File: src/rtl/sca_ch_enable_sequencer_pkg.sv
// sca_ch_enable_sequencer_pkg: shared constants and FSM state type for the channel enable sequencer
package sca_ch_enable_sequencer_pkg;
    localparam int ADDR_W = 2;
    localparam int DATA_W = 8;
    localparam logic [ADDR_W-1:0] STATUS_ADDR = 2'd3;
    localparam int MIN_STAGGER = 4;
    typedef enum logic {IDLE, WAIT} seq_state_t;
endpackage

File: src/rtl/sca_lowest_one_sel.sv
// sca_lowest_one_sel: one-hot of the lowest set request bit plus any-valid flag
module sca_lowest_one_sel #(
    parameter int N_CH = 22
) (
    input  logic [N_CH-1:0] req,
    output logic [N_CH-1:0] onehot,
    output logic            any
);
    assign onehot = req & (~req + N_CH'(1));
    assign any = |req;
endmodule

File: src/rtl/sca_ch_enable_sequencer.sv
// sca_ch_enable_sequencer: register-controlled channel enable mask with staggered enables and immediate disables
module sca_ch_enable_sequencer
    import sca_ch_enable_sequencer_pkg::*;
#(
    parameter int N_CH = 22,
    parameter int STAGGER = 4
) (
    input  logic              clk,
    input  logic              resetB,
    input  logic              cmd_valid,
    output logic              cmd_ready,
    input  logic              cmd_write,
    input  logic [ADDR_W-1:0] cmd_addr,
    input  logic [DATA_W-1:0] cmd_wdata,
    output logic              rsp_valid,
    input  logic              rsp_ready,
    output logic [DATA_W-1:0] rsp_rdata,
    output logic              rsp_err,
    input  logic              force_off,
    output logic [N_CH-1:0]   ch_enable,
    output logic              busy
);
    localparam int CNT_W = $clog2(STAGGER);

    generate
        if (STAGGER < MIN_STAGGER || N_CH < 1 || N_CH > 24) begin : g_bad_params
            $error("sca_ch_enable_sequencer: STAGGER must be >= MIN_STAGGER and N_CH in 1..24");
        end
    endgenerate

    seq_state_t       state;
    logic [CNT_W-1:0] cnt;
    logic [N_CH-1:0]  tgt, tgt_next, pend, onehot;
    logic [23:0]      tgt_w;
    logic [4:0]       sh;
    logic             pend_any, accept, wr_ok;

    assign tgt_w = 24'(tgt);
    assign sh = {cmd_addr, 3'b000};
    assign cmd_ready = ~rsp_valid;
    assign accept = cmd_valid & ~rsp_valid;
    assign wr_ok = accept & cmd_write & (cmd_addr != STATUS_ADDR) & ~force_off;
    assign tgt_next = force_off ? '0 :
                      wr_ok ? N_CH'((tgt_w & ~(24'hFF << sh)) | (24'(cmd_wdata) << sh)) : tgt;
    assign pend = tgt & ~ch_enable;
    assign busy = (state == WAIT) | pend_any;

    sca_lowest_one_sel #(.N_CH(N_CH)) u_sel (
        .req(pend),
        .onehot(onehot),
        .any(pend_any)
    );

    // Target mask and single-entry command response register
    always_ff @(posedge clk or negedge resetB) begin
        if (!resetB) begin
            tgt <= '0;
            rsp_valid <= 1'b0;
            rsp_rdata <= '0;
            rsp_err <= 1'b0;
        end else begin
            tgt <= tgt_next;
            if (accept) begin
                rsp_valid <= 1'b1;
                rsp_rdata <= cmd_write ? '0 :
                             (cmd_addr == STATUS_ADDR) ? {6'b0, force_off, busy} : 8'(tgt_w >> sh);
                rsp_err <= cmd_write & ((cmd_addr == STATUS_ADDR) | force_off);
            end else if (rsp_ready) begin
                rsp_valid <= 1'b0;
            end
        end
    end

    // Stagger FSM: enable one pending channel, then hold off STAGGER cycles; disables apply at once
    always_ff @(posedge clk or negedge resetB) begin
        if (!resetB) begin
            state <= IDLE;
            cnt <= '0;
            ch_enable <= '0;
        end else if (force_off) begin
            state <= IDLE;
            cnt <= '0;
            ch_enable <= '0;
        end else begin
            ch_enable <= (ch_enable | ((state == IDLE) ? onehot : '0)) & tgt_next;
            if (state == IDLE && pend_any) begin
                state <= WAIT;
                cnt <= CNT_W'(STAGGER - 1);
            end else if (state == WAIT) begin
                cnt <= cnt - CNT_W'(1);
                if (cnt == CNT_W'(1)) state <= IDLE;
            end
        end
    end
endmodule

File: config.mk
export PLATFORM = ihp-sg13g2
export DESIGN_NAME = sca_ch_enable_sequencer
export DESIGN_NICKNAME = d
export VERILOG_FILES = /design/src/rtl/sca_ch_enable_sequencer_pkg.sv /design/src/rtl/sca_lowest_one_sel.sv /design/src/rtl/sca_ch_enable_sequencer.sv
export SDC_FILE = /design/constraint.sdc
export NUM_CORES = 1
export LEC_CHECK = 0
export BUFFER_PORTS_ARGS = -buffer_cell sg13g2_buf_2
export CAP_MARGIN = 20
export CORE_ASPECT_RATIO = 1.5
export CORE_MARGIN = 22
export CORE_UTILIZATION = 53
export CTS_CLUSTER_DIAMETER = 150
export DETAILED_ROUTE_END_ITERATION = 10
export GPL_TIMING_DRIVEN = 0
export PLACE_DENSITY = 0.78
export SETUP_SLACK_MARGIN = 0.05
export SLEW_MARGIN = 20
export SYNTH_ARGS = -nofsm -noshare
export SYNTH_HDL_FRONTEND = slang
export SYNTH_HIERARCHICAL = 1
export SYNTH_SLANG_ARGS = --single-unit
export TNS_END_PERCENT = 1
File: constraint.sdc
create_clock -name clk -period 1.48 [get_ports clk]
set_input_delay 0.074 -clock clk [delete_from_list [all_inputs] [get_ports clk]]
set_output_delay 0.074 -clock clk [all_outputs]
set_load 0.005 [all_outputs]
* Word level (Yosys, flattened, before mapping)
Index checks and enable logic that the tools add are counted.
** Cells by class
- Add/subtract/negate cells :: 2
- Multipliers :: 0
- Divide/modulo/power cells :: 0
- Magnitude comparators :: 0
- Eq/ne operators :: 3
- Shift-type cells :: 3
- Mux-type cells :: 15
- Bitwise operators :: 19
- Reduce and logical (&&, ||, !) cells :: 4
** Operator list (count)
- $and 22x22->22 :: 4
- $mux 22 :: 4
- $not 22->22 :: 3
- $or 22x22->22 :: 2
- $add 22x1->22 const B :: 1
- $reduce_or 22->1 :: 1
- $shl 8x5->22 :: 1
- $shl 8x5->22 const A :: 1
- $shr 22x5->8 :: 1
- $mux 8 :: 2
- $mux 1 :: 6
- $mux 2 :: 3
- $and 1x1->1 :: 5
- $not 1->1 :: 3
- $reduce_bool 3->1 :: 1
- $eq 2x1->1 const B :: 1
- $eq 2x2->1 const B :: 1
- $ne 2x2->1 const B :: 1
- $or 1x1->1 :: 2
- $reduce_bool 2->1 :: 1
- $sub 2x1->2 const B :: 1
- $logic_and 1x1->1 :: 1
** Storage, ports and cells
- Register bits after elaboration :: 57
- Bits in latches :: 0
- RAM bits :: 0
- ROM bits :: 0
- Input port bits :: 16
- Output and inout port bits :: 34
- Logic and storage cells :: 53
- Memories :: 0

* Longest topological paths before layout
Gate-level depths: netlist of run 1.
- Word-level depth :: 9
- Mapped depth :: 8
- Mapped depth without buffers :: 7

* Modules after synthesis
The synthesis of run 1 kept the hierarchy.
** Modules (own cells, without submodules)
- sca_ch_enable_sequencer :: times used 1, cells an instance 348, area each 5887.6 um^2, seq. area each 2792.4 um^2
- sca_lowest_one_sel :: times used 1, cells an instance 51, area each 482.6 um^2, seq. area each 0.0 um^2

* Worst setup path after synthesis of run 1
OpenSTA, ideal clock, no wires.
- Kind :: flip-flop to flip-flop
- Start point :: register tgt[0]
- End point :: register rsp_rdata[0]
- Library setup time :: 0.119 ns
- Data arrival time :: 1.513 ns
- Data required time :: 1.361 ns
- Setup slack :: -0.152 ns
- Cell stages (with the launch flop) :: 9
- Buffers on the path :: 1
- Period minus slack after synthesis :: 1.632 ns
- Cells stage by stage :: dfrbpq_1 nor2b_1 nor4_2 nand4_1 or4_1 or2_1 buf_1 mux4_1 a21o_1
** Between the ends
- Word-level cells in the longest chain between the ends :: 5
- Elaborated cells on any way between the ends :: 6
- Classes of those cells :: shift: 1; mux: 2; bitwise: 2; reduce/logical: 1
** RTL lines
- from (decl) :: RTL line sca_ch_enable_sequencer.sv:33 : logic [N_CH-1:0] tgt, tgt_next, pend, onehot;
- from (signal assigned) :: RTL line sca_ch_enable_sequencer.sv:62 : tgt <= tgt_next;
- $and 22x22->22 :: RTL line sca_ch_enable_sequencer.sv:45 : assign pend = tgt & ~ch_enable;
- named net pend[0] :: RTL line sca_ch_enable_sequencer.sv:33
- $reduce_or 22->1 :: RTL line sca_lowest_one_sel.sv:10 : assign any = |req;
- named net pend_any :: RTL line sca_ch_enable_sequencer.sv:36 : logic pend_any, accept, wr_ok;
- $or 1x1->1 :: RTL line sca_ch_enable_sequencer.sv:46 : assign busy = (state == WAIT) | pend_any;
- named net busy :: RTL line sca_ch_enable_sequencer.sv:21 : output logic busy
- $mux 8 :: RTL line sca_ch_enable_sequencer.sv:66 : (cmd_addr == STATUS_ADDR) ? {6'b0, force_off, busy} : 8'(tgt_w >> sh);
- $mux 8 :: RTL line sca_ch_enable_sequencer.sv:65 : rsp_rdata <= cmd_write ? '0 :
- to (signal assigned) :: RTL line sca_ch_enable_sequencer.sv:65
- to (decl) :: RTL line sca_ch_enable_sequencer.sv:17 : output logic [DATA_W-1:0] rsp_rdata,
The timed path passes the listed nets, and every way through them passes these cells.
A chain may end at the register's enable or synchronous reset.

* Final worst setup path of run 1
- Start point :: register tgt[12]
- End point :: register rsp_rdata[0]
** Between the ends
- Word-level cells in the longest chain between the ends :: 5
** RTL lines (RTL line)
- $and 22x22->22 :: sca_ch_enable_sequencer.sv:45
- named net pend[12] :: sca_ch_enable_sequencer.sv:33
- $reduce_or 22->1 :: sca_lowest_one_sel.sv:10
- named net pend_any :: sca_ch_enable_sequencer.sv:36
- $or 1x1->1 :: sca_ch_enable_sequencer.sv:46
- $mux 8 :: sca_ch_enable_sequencer.sv:66
- $mux 8 :: sca_ch_enable_sequencer.sv:65
The timed path passes the listed nets, and every way through them passes these cells.

==> results.ini, run 1 <==
[outcome]
run_status=complete, but fails checks
failed_checks=max-fanout violations, negative setup slack

[power]
cellPowerDensity_nw_per_um2=483.5
share_seq_of_total_power_pct=55.5
power_leakage_nw=291.2
peak_vdd_ir_mv=3.868
power_switching_uw=696.6
comb_power_share_pct=10.9
power.share.clock_pct=33.5
internal_power_mw=3.195
netSwitchingFraction_pct=17.90

[clock_tree]
clock_latency_ns=0.34
cts_buffer_depth=2
clk_transition_reported_paths_ns=0.03
h-tree-depth=4
clk_tree_root_cell=sg13g2_buf_4
cts_tree=done
cts_buffer_count=17
clkSinkCount=57

[detailed_routing]
dr_vias=3344
routed-wl-metal3_um=5561
metal4RoutedLength_um=1373
dr.pass1.iters=5
route.final.wire_length_um=14720
via_per_inst=6.333
postRouteAntennaNets=0
wl_per_cell_um=27.88
remaining_drc_errors=0
wl_metal2_um=7786
first_iter_violations=198

[synthesis]
synthCells=399
synth_sequential_area_ratio_pct=43.83
number_of_warning_messages_in_the_yosys_log=4
synth_nets=415
netlist-cell-type-count=29
mapped_area_um2=6370
syn-mean-instance-area_um2=15.97
number_of_synthesized_register_bits=57
synthFlopType=sg13g2_dfrbpq_1

[sta]
setup_viol=6
slew_headroom_pct=80.56
worst_skew_ns=0.008202
layout_setup_ws_ns=-0.1177
fanout_violations=1
worstMarginPinSlew_ns=0.4874
fin_crit_ns=1.598
report.final.slew_viol_count=0
finalCritPeriodShare_pct=107.9
grt_setup_unrepaired=yes
holdWs_ns=0.01778
fin_hold_viols=0
setup_tns_ns=-0.3482
max_freq_mhz=625.9

[setup_path]
crit_arrival_ns=1.82
worst-path-max-fanout=3
timing.setup.critical_path_class=reg -> reg
timing.reg2reg.setup_slack_ns=-0.12
critical-path-top-delay-family=simple AND/OR/NAND/NOR gates
critical-path-max-stage-delay_ns=0.22
setup.worst_path.end_class=register
required_worst_endpoint_ns=1.71
worstPathCellList=nor2b_2 -> nor4_2 -> nand4_1 -> or4_1 -> or2_1 -> buf_8 -> buf_4 -> mux4_1 -> a21o_1
worst_setup_path_start_kind=register
crit_buf_inv=2
critical-path-slowest-cell=sg13g2_nand4_1

[grt]
global_route.overflow_total=0
groute.layer.metal3.usage_pct=11.59
grt_first_pass_wirelength_um=22280
global_route.usage.metal2_pct=24.91
grtUsagemetal4_pct=0.2821
grt_pass1_vias=3239
grt_max_degree=17
global_route.usage.total_pct=8.735
grt_busiest_layer=Metal2
number_of_antenna_violations_at_the_first_check_in_global_routing=0

[floorplanning]
coreArea_um2=11810
die_h_um=178.3
fp.dieW_um=133.5
floorplan.die_area_um2=23800
fp-row-count=35
floorplan.initialDensity_pct=53.93
pin_count=50
num_tap_cells=0

[run]
max_cap_violations=0

[placed_design]
place_hpwl_um=10870
gp_congestion=0.4809
place_inst=469
io_buffer_count=47
placement.cell_area_um2=6969

[layout]
layout-drive-gt1-share_pct=24.24
num_antenna_cells=0
post-route-cell-area_um2=8049
count_of_nets_after_finishing=539
finish.cell_count_without_fillers=528
synthToLayoutAreaGrowth_pct=26.35
mostFrequentLayoutCells=sg13g2_nand2b_1 (56), sg13g2_buf_2 (56), sg13g2_mux2_1 (48)

[hold_path]
min-delay-path-class=in -> reg

-- synth_stat cells (2+ instances only) --
library cell | number | share of area (%)
sg13g2_a21oi_1 | 50 | 7.1
sg13g2_nor2b_1 | 54 | 7.7
sg13g2_and3_1 | 6 | 1.2
sg13g2_nand2b_1 | 56 | 8.0
sg13g2_nor4_1 | 9 | 1.5
sg13g2_buf_8 | 4 | 1.5
sg13g2_dfrbpq_1 | 57 | 44
sg13g2_nand2_1 | 12 | 1.4
sg13g2_buf_1 | 12 | 1.4
sg13g2_nor3_1 | 5 | 0.71
sg13g2_nor2_1 | 6 | 0.68
sg13g2_and2_1 | 8 | 1.1
sg13g2_or2_1 | 3 | 0.43
sg13g2_buf_2 | 2 | 0.28
sg13g2_mux4_1 | 2 | 1.2
sg13g2_a22oi_1 | 4 | 0.68
sg13g2_mux2_1 | 48 | 14
sg13g2_inv_1 | 39 | 3.3
sg13g2_o21ai_1 | 10 | 1.4
sg13g2_nor4_2 | 3 | 1.0
-- power groups by stage --
stage / logic, mW / clock network (mW) / registers, mW
2_1_floorplan: 0.199 / 0 / 2.17
3_3_place_gp: 0.310 / 0 / 2.18
3_5_place_dp: 0.334 / 0 / 2.18
4_1_cts: 0.397 / 1.31 / 2.16
5_1_grt: 0.455 / 1.39 / 2.16
6_report: 0.425 / 1.30 / 2.16
-- metal layers --
layer / part of all wire [%] / vias up
Metal2: 53 / 1528
Metal3: 38 / 175
Metal5: 0 / -
Metal4: 9.3 / 2
Metal1: - / 1639
-- per-stage QoR --
stage	util (%)	total power [mW]	setup slack, ns
floorplan	-	2.371	-0.07093
global placement	57.59	2.487	-0.4631
detailed placement	59.00	2.512	-0.4630
CTS	66.18	3.867	-0.1417
global route	68.14	4.010	-0.2008
finish	68.14	3.892	-0.1177
-- flip-flops by register name, indices dropped and copies added, names as in the netlist --
signal / flops
rsp_rdata: 8
rsp_valid: 1
state: 1
cnt: 2
rsp_err: 1
tgt: 22
ch_enable: 22
-- worst reg2reg max path, delay by kind of cell, from the launching register on --
| kind | cells | stage delay, ns |
|---|---|---|
| AND/OR/NAND/NOR | 5 | 0.85 |
| multiplexers | 1 | 0.20 |
| flip-flops | 1 | 0.19 |
| buffers and inverters | 2 | 0.16 |
| AO/OA/AOI/OAI | 1 | 0.11 |
-- timing repair --
action,in CTS,in global routing
resized for setup,22,35
hold buffers,10,0
pin swaps,9,10
hold endpoints to repair,15,0
setup endpoints to repair,31,28
setup buffers,18,10
-- cell families after synthesis --
logic type             Yosys count  share of synthesized area (%)
buffers and inverters           59                          6.807
AND/OR/NAND/NOR                168                          25.06
flip-flops                      57                          43.83
multiplexers                    50                          14.87
AO/OA/AOI/OAI                   65                          9.425
-- final cells by class --
type | count | area, um2
multi-input combinational | 283 | 3313
buffer | 19 | 239.5
clock inverter | 7 | 38.10
sequential | 57 | 2811
fill | 560 | 3763
clock buffer | 17 | 391.9
inverter | 40 | 219.5
timing repair buffer | 105 | 1036
-- final timing paths --
check,start,end,depth (start not counted)
worst max-delay path,tgt[12],rsp_rdata[0],9
worst min-delay path,cmd_addr[0],rsp_err,4
worst max register to register,tgt[12],rsp_rdata[0],9
worst min register to register,rsp_rdata[6],rsp_rdata[6],2
max in group asynchronous,resetB,rsp_rdata[1],4
min in group asynchronous,resetB,rsp_valid,2
No activity file was read; power rests on OpenSTA's default activity.
==> inputs of run 2 (changes only) <==
REMOVE_ABC_BUFFERS = 1   (was not set)
==> results.ini, run 2 (synthesis gave the netlist of run 1 again) <==
[floorplanning]
floorplan.initialDensity_pct=53.93
fp.dieW_um=133.5
coreArea_um2=11810
fp-row-count=35
floorplan.die_area_um2=23800
pin_count=50
die_h_um=178.3
num_tap_cells=0

[layout]
final_core_util_pct=66.04
reg_top3=ch_enable x22, tgt x22, rsp_rdata x8
synthToLayoutAreaGrowth_pct=22.44
num_antenna_cells=0
count_of_nets_after_finishing=526
mostFrequentLayoutCells=sg13g2_nand2b_1 (55), sg13g2_buf_2 (52), sg13g2_dfrbpq_1 (50)
post-route-cell-area_um2=7800
layout_commonest_cell=sg13g2_nand2b_1
layout-drive-gt1-share_pct=21.17
finish.cell_count_without_fillers=515

[sta]
slew_headroom_pct=87.52
max_freq_mhz=654.5
fin_hold_viols=0
fanout_violations=1
finalCritPeriodShare_pct=103.2
layout_setup_ws_ns=-0.04789
worstMarginPinSlew_ns=0.3129
grt_setup_unrepaired=yes
setup_viol=2
report.final.slew_viol_count=0
worst_skew_ns=0.004335
fin_crit_ns=1.528

[detailed_routing]
remaining_drc_errors=0
metal4RoutedLength_um=981
routed-wl-metal3_um=5263
wl_per_cell_um=28.16
postRouteAntennaNets=0
first_iter_violations=276
route.final.wire_length_um=14500
via_per_inst=6.097
dr_vias=3140
dr.pass1.iters=4
wl_metal2_um=8258

[setup_path]
critical-path-max-stage-delay_ns=0.21
crit_buf_inv=1
worst_setup_path_start_kind=register
critical-path-top-delay-family=simple AND/OR/NAND/NOR gates
required_worst_endpoint_ns=1.70
crit_arrival_ns=1.75
timing.setup.critical_path_class=reg -> reg
worstPathCellList=nor2b_2 -> nor4_2 -> nand4_1 -> or4_1 -> or2_1 -> buf_1 -> mux4_1 -> a21o_1
worst-path-max-fanout=4
setup.worst_path.end_class=register
critical-path-slowest-cell=sg13g2_or4_1

[run]
max_cap_violations=0

[clock_tree]
clkSinkCount=57
clk_tree_root_cell=sg13g2_buf_4
clock_latency_ns=0.33
h-tree-depth=4
cts_tree=done
cts_buffer_count=17
clk_transition_reported_paths_ns=0.03
cts_buffer_depth=2

[grt]
grt_pass1_vias=3193
number_of_antenna_violations_at_the_first_check_in_global_routing=0
grt_max_degree=17
global_route.overflow_total=0
global_route.usage.total_pct=8.722
grt_first_pass_wirelength_um=22150

[power]
peak_vdd_ir_mv=3.969
report.power.total_mw=3.822
power_leakage_nw=297.0
cellPowerDensity_nw_per_um2=490.0

[hold_path]
min-delay-path-class=in -> reg

[placed_design]
place_hpwl_um=10450
placement.cell_area_um2=6855
io_buffer_count=49
gp_congestion=0.4951
place_inst=464

[outcome]
failed_checks=max-fanout violations, negative setup slack
run_status=complete, but fails checks

## run 2: layer usage
layer / global-route usage (%) / part of all wire [%]
Metal2: 25.70 / 57
Metal3: 10.93 / 36
Metal4: 0.3225 / 6.8
Metal5: 0 / 0
## run 2: timing repair
item | 4_1_cts | 5_1_grt
setup endpoints to repair | 47 | 33
resized for setup | 36 | 11
endpoints found under the hold margin | 15 | 2
setup buffers | 17 | 0
hold buffers | 10 | 1
pin swaps | 10 | 6
## run 2: final timing paths
path / from / endpoint / slack (ns) / cells after the start
worst max-delay path: tgt[11] / rsp_rdata[0] / -0.05 / 8
worst min-delay path: cmd_addr[0] / rsp_rdata[7] / 0.06 / 4
worst max register to register: tgt[11] / rsp_rdata[0] / -0.05 / 8
worst min register to register: rsp_err / rsp_err / 0.28 / 2
max in group asynchronous: resetB / tgt[16] / 0.66 / 5
min in group asynchronous: resetB / tgt[3] / 0.24 / 3
## run 2: where the power goes
group	internal [mW]	switching [mW]
logic	0.192	0.184
clock network	0.827	0.462
registers	2.14	0.0200
total	3.16	0.666
## run 2: area by class of cell
type | instances | area, um2
clock inverters | 7 | 38.10
repair buffers | 111 | 1078
multi-input cells | 283 | 3268
flip-flops and latches | 57 | 2805
clock buffers | 17 | 391.9
fillers | 606 | 4012
inverters | 40 | 219.5
## run 2: per-stage QoR
step           setup TNS [ns]  setup WS (ns)  hold WS [ns]
2_1_floorplan          -5.503        -0.3202        0.1478
3_3_place_gp           -28.12        -0.9739        0.2136
3_5_place_dp           -11.14        -0.5073        0.2173
4_1_cts               -0.1086       -0.05686       0.03764
5_1_grt               -0.7960        -0.1701       0.06080
6_report             -0.08610       -0.04789       0.06362
## run 2: worst reg2reg max path: stages, from the launching register on
cell and delay (ns):
sg13g2_dfrbpq_1 0.20, sg13g2_nor2b_2 0.13, sg13g2_nor4_2 0.14, sg13g2_nand4_1 0.20, sg13g2_or4_1 0.21, sg13g2_or2_1 0.14
sg13g2_buf_1 0.09, sg13g2_mux4_1 0.20, sg13g2_a21o_1 0.11
==> inputs of run 3 (changes only) <==
CORE_MARGIN = 25   (was 22)
RECOVER_POWER = 100   (was not set)
SLEW_MARGIN = not set   (was 20)
==> results.ini, run 3 (synthesis gave the netlist of run 1 again) <==
[floorplanning]
num_tap_cells=0
fp.dieW_um=139.5
floorplan.initialDensity_pct=54.22
coreArea_um2=11750
floorplan.die_area_um2=25710
pin_count=50
fp-row-count=35
die_h_um=184.3

[clock_tree]
cts_buffer_depth=2
clkSinkCount=57
clk_tree_root_cell=sg13g2_buf_4
clk_transition_reported_paths_ns=0.03
h-tree-depth=4
cts_buffer_count=17
cts_tree=done
clock_latency_ns=0.34

[setup_path]
crit_arrival_ns=1.57
worst_setup_path_start_kind=register
critical-path-slowest-cell=sg13g2_or4_1
setup.worst_path.end_class=output port
worstPathCellList=nor2b_2 -> nor4_2 -> nand4_1 -> or4_1 -> or2_2 -> buf_2
worst-path-max-fanout=5
worst_reg2reg_path_depth=7
timing.reg2reg.setup_slack_ns=-0.13
critical-path-max-stage-delay_ns=0.28
rr_endpoint=ch_enable[1]
timing.setup.critical_path_class=reg -> out
required_worst_endpoint_ns=1.41
critical_path.reg2reg.startpoint=rsp_valid

[hold_path]
whs_path_cells=4
min-delay-path-class=in -> reg
worstHoldStart=cmd_valid
holdPathEnd=rsp_rdata[6]

[layout]
synthToLayoutAreaGrowth_pct=21.99
count_of_nets_after_finishing=539
layout-drive-gt1-share_pct=14.96
fillers=592
reg_top3=ch_enable x22, tgt x22, rsp_rdata x8
layout_commonest_cell=sg13g2_buf_1
num_antenna_cells=0
mostFrequentLayoutCells=sg13g2_buf_1 (92), sg13g2_nand2b_1 (56), sg13g2_a21oi_1 (49)

[power]
power_leakage_nw=292.8
cellPowerDensity_nw_per_um2=490.3
peak_vdd_ir_mv=4.647

[detailed_routing]
dr.pass1.iters=5
route.final.wire_length_um=14780
via_per_inst=6.288
dr_vias=3320
first_iter_violations=245
remaining_drc_errors=0
wl_per_cell_um=27.99
postRouteAntennaNets=0

[sta]
worstMarginPinSlew_ns=0.2664
slew_headroom_pct=89.38
report.final.slew_viol_count=0
layout_setup_ws_ns=-0.1627
holdWs_ns=0.05279
setup_tns_ns=-1.911
max_freq_mhz=608.8
grt_setup_unrepaired=yes
worst_skew_ns=0.009929
setup_viol=20
fanout_violations=1
fin_crit_ns=1.643
fin_hold_viols=0
finalCritPeriodShare_pct=111.0

[outcome]
run_status=complete, but fails checks
failed_checks=max-fanout violations, negative setup slack

[grt]
number_of_antenna_violations_at_the_first_check_in_global_routing=0
grt_first_pass_wirelength_um=21970
grt_pass1_vias=3170
global_route.overflow_total=0
global_route.usage.total_pct=7.767
grt_max_degree=17

[placed_design]
gp_congestion=0.5129
place_hpwl_um=10600
preCtsSetupSlack_ns=-0.5576
io_buffer_count=49

[run]
max_cap_violations=0

run 3: per-layer routing:
| layer | track usage, % | part of all wire [%] | wire length (um) | vias up |
|---|---|---|---|---|
| Metal1 | - | - | - | 1632 |
| Metal2 | 21.99 | 55 | 8056 | 1524 |
| Metal3 | 10.27 | 38 | 5584 | 162 |
| Metal4 | 0.2680 | 7.6 | 1126 | 2 |
| Metal5 | 0 | 0.088 | 13 | - |
run 3: worst max-delay path by stage:
stage,cells past startpoint,startpoint,end
detailed placement,7,tgt[11],rsp_rdata[0]
floorplan,3,rsp_valid,ch_enable[16]
global placement,3,rsp_valid,ch_enable[21]
finish,6,tgt[7],busy
CTS,6,tgt[14],busy
global route,6,tgt[7],busy
run 3: repair_timing:
item,4_1_cts,5_1_grt
setup buffers,17,12
gates resized for setup,35,16
setup endpoints to repair,47,34
hold buffers,10,0
endpoints found under the hold margin,15,0
pin swaps,19,7
run 3: cell type report:
| type | count | area [um2] | area share (%) |
|---|---|---|---|
| flip-flops and latches | 57 | 2816 | 36.24 |
| repair buffers | 124 | 1056 | 13.59 |
| clock buffers | 17 | 391.9 | 5.043 |
| inverters | 40 | 219.5 | 2.825 |
| multi-input cells | 283 | 3250 | 41.82 |
| clock inverters | 7 | 38.10 | 0.4903 |
run 3: per-stage QoR:
stage / power, mW / util (%) / area, um2 / std cells
4_1_cts: 3.807 / 65.64 / 7711 / 516
5_1_grt: 3.916 / 66.15 / 7771 / 528
6_report: 3.810 / 66.15 / 7771 / 528
2_1_floorplan: 2.339 / - / 6156 / 380
3_3_place_gp: 2.463 / 56.19 / 6601 / 429
3_5_place_dp: 2.489 / 58.41 / 6862 / 465
run 3: report_power, final:
group,internal (mW),switching (mW)
Clock,0.827,0.469
Combinational,0.176,0.184
Sequential,2.14,0.0165
run 3: critical path, delay by kind of cell, from the launching register on:
kind | cells | cell delay [ns]
and+or+nand+nor | 5 | 0.95
DFF | 1 | 0.19
buffers and inverters | 1 | 0.09
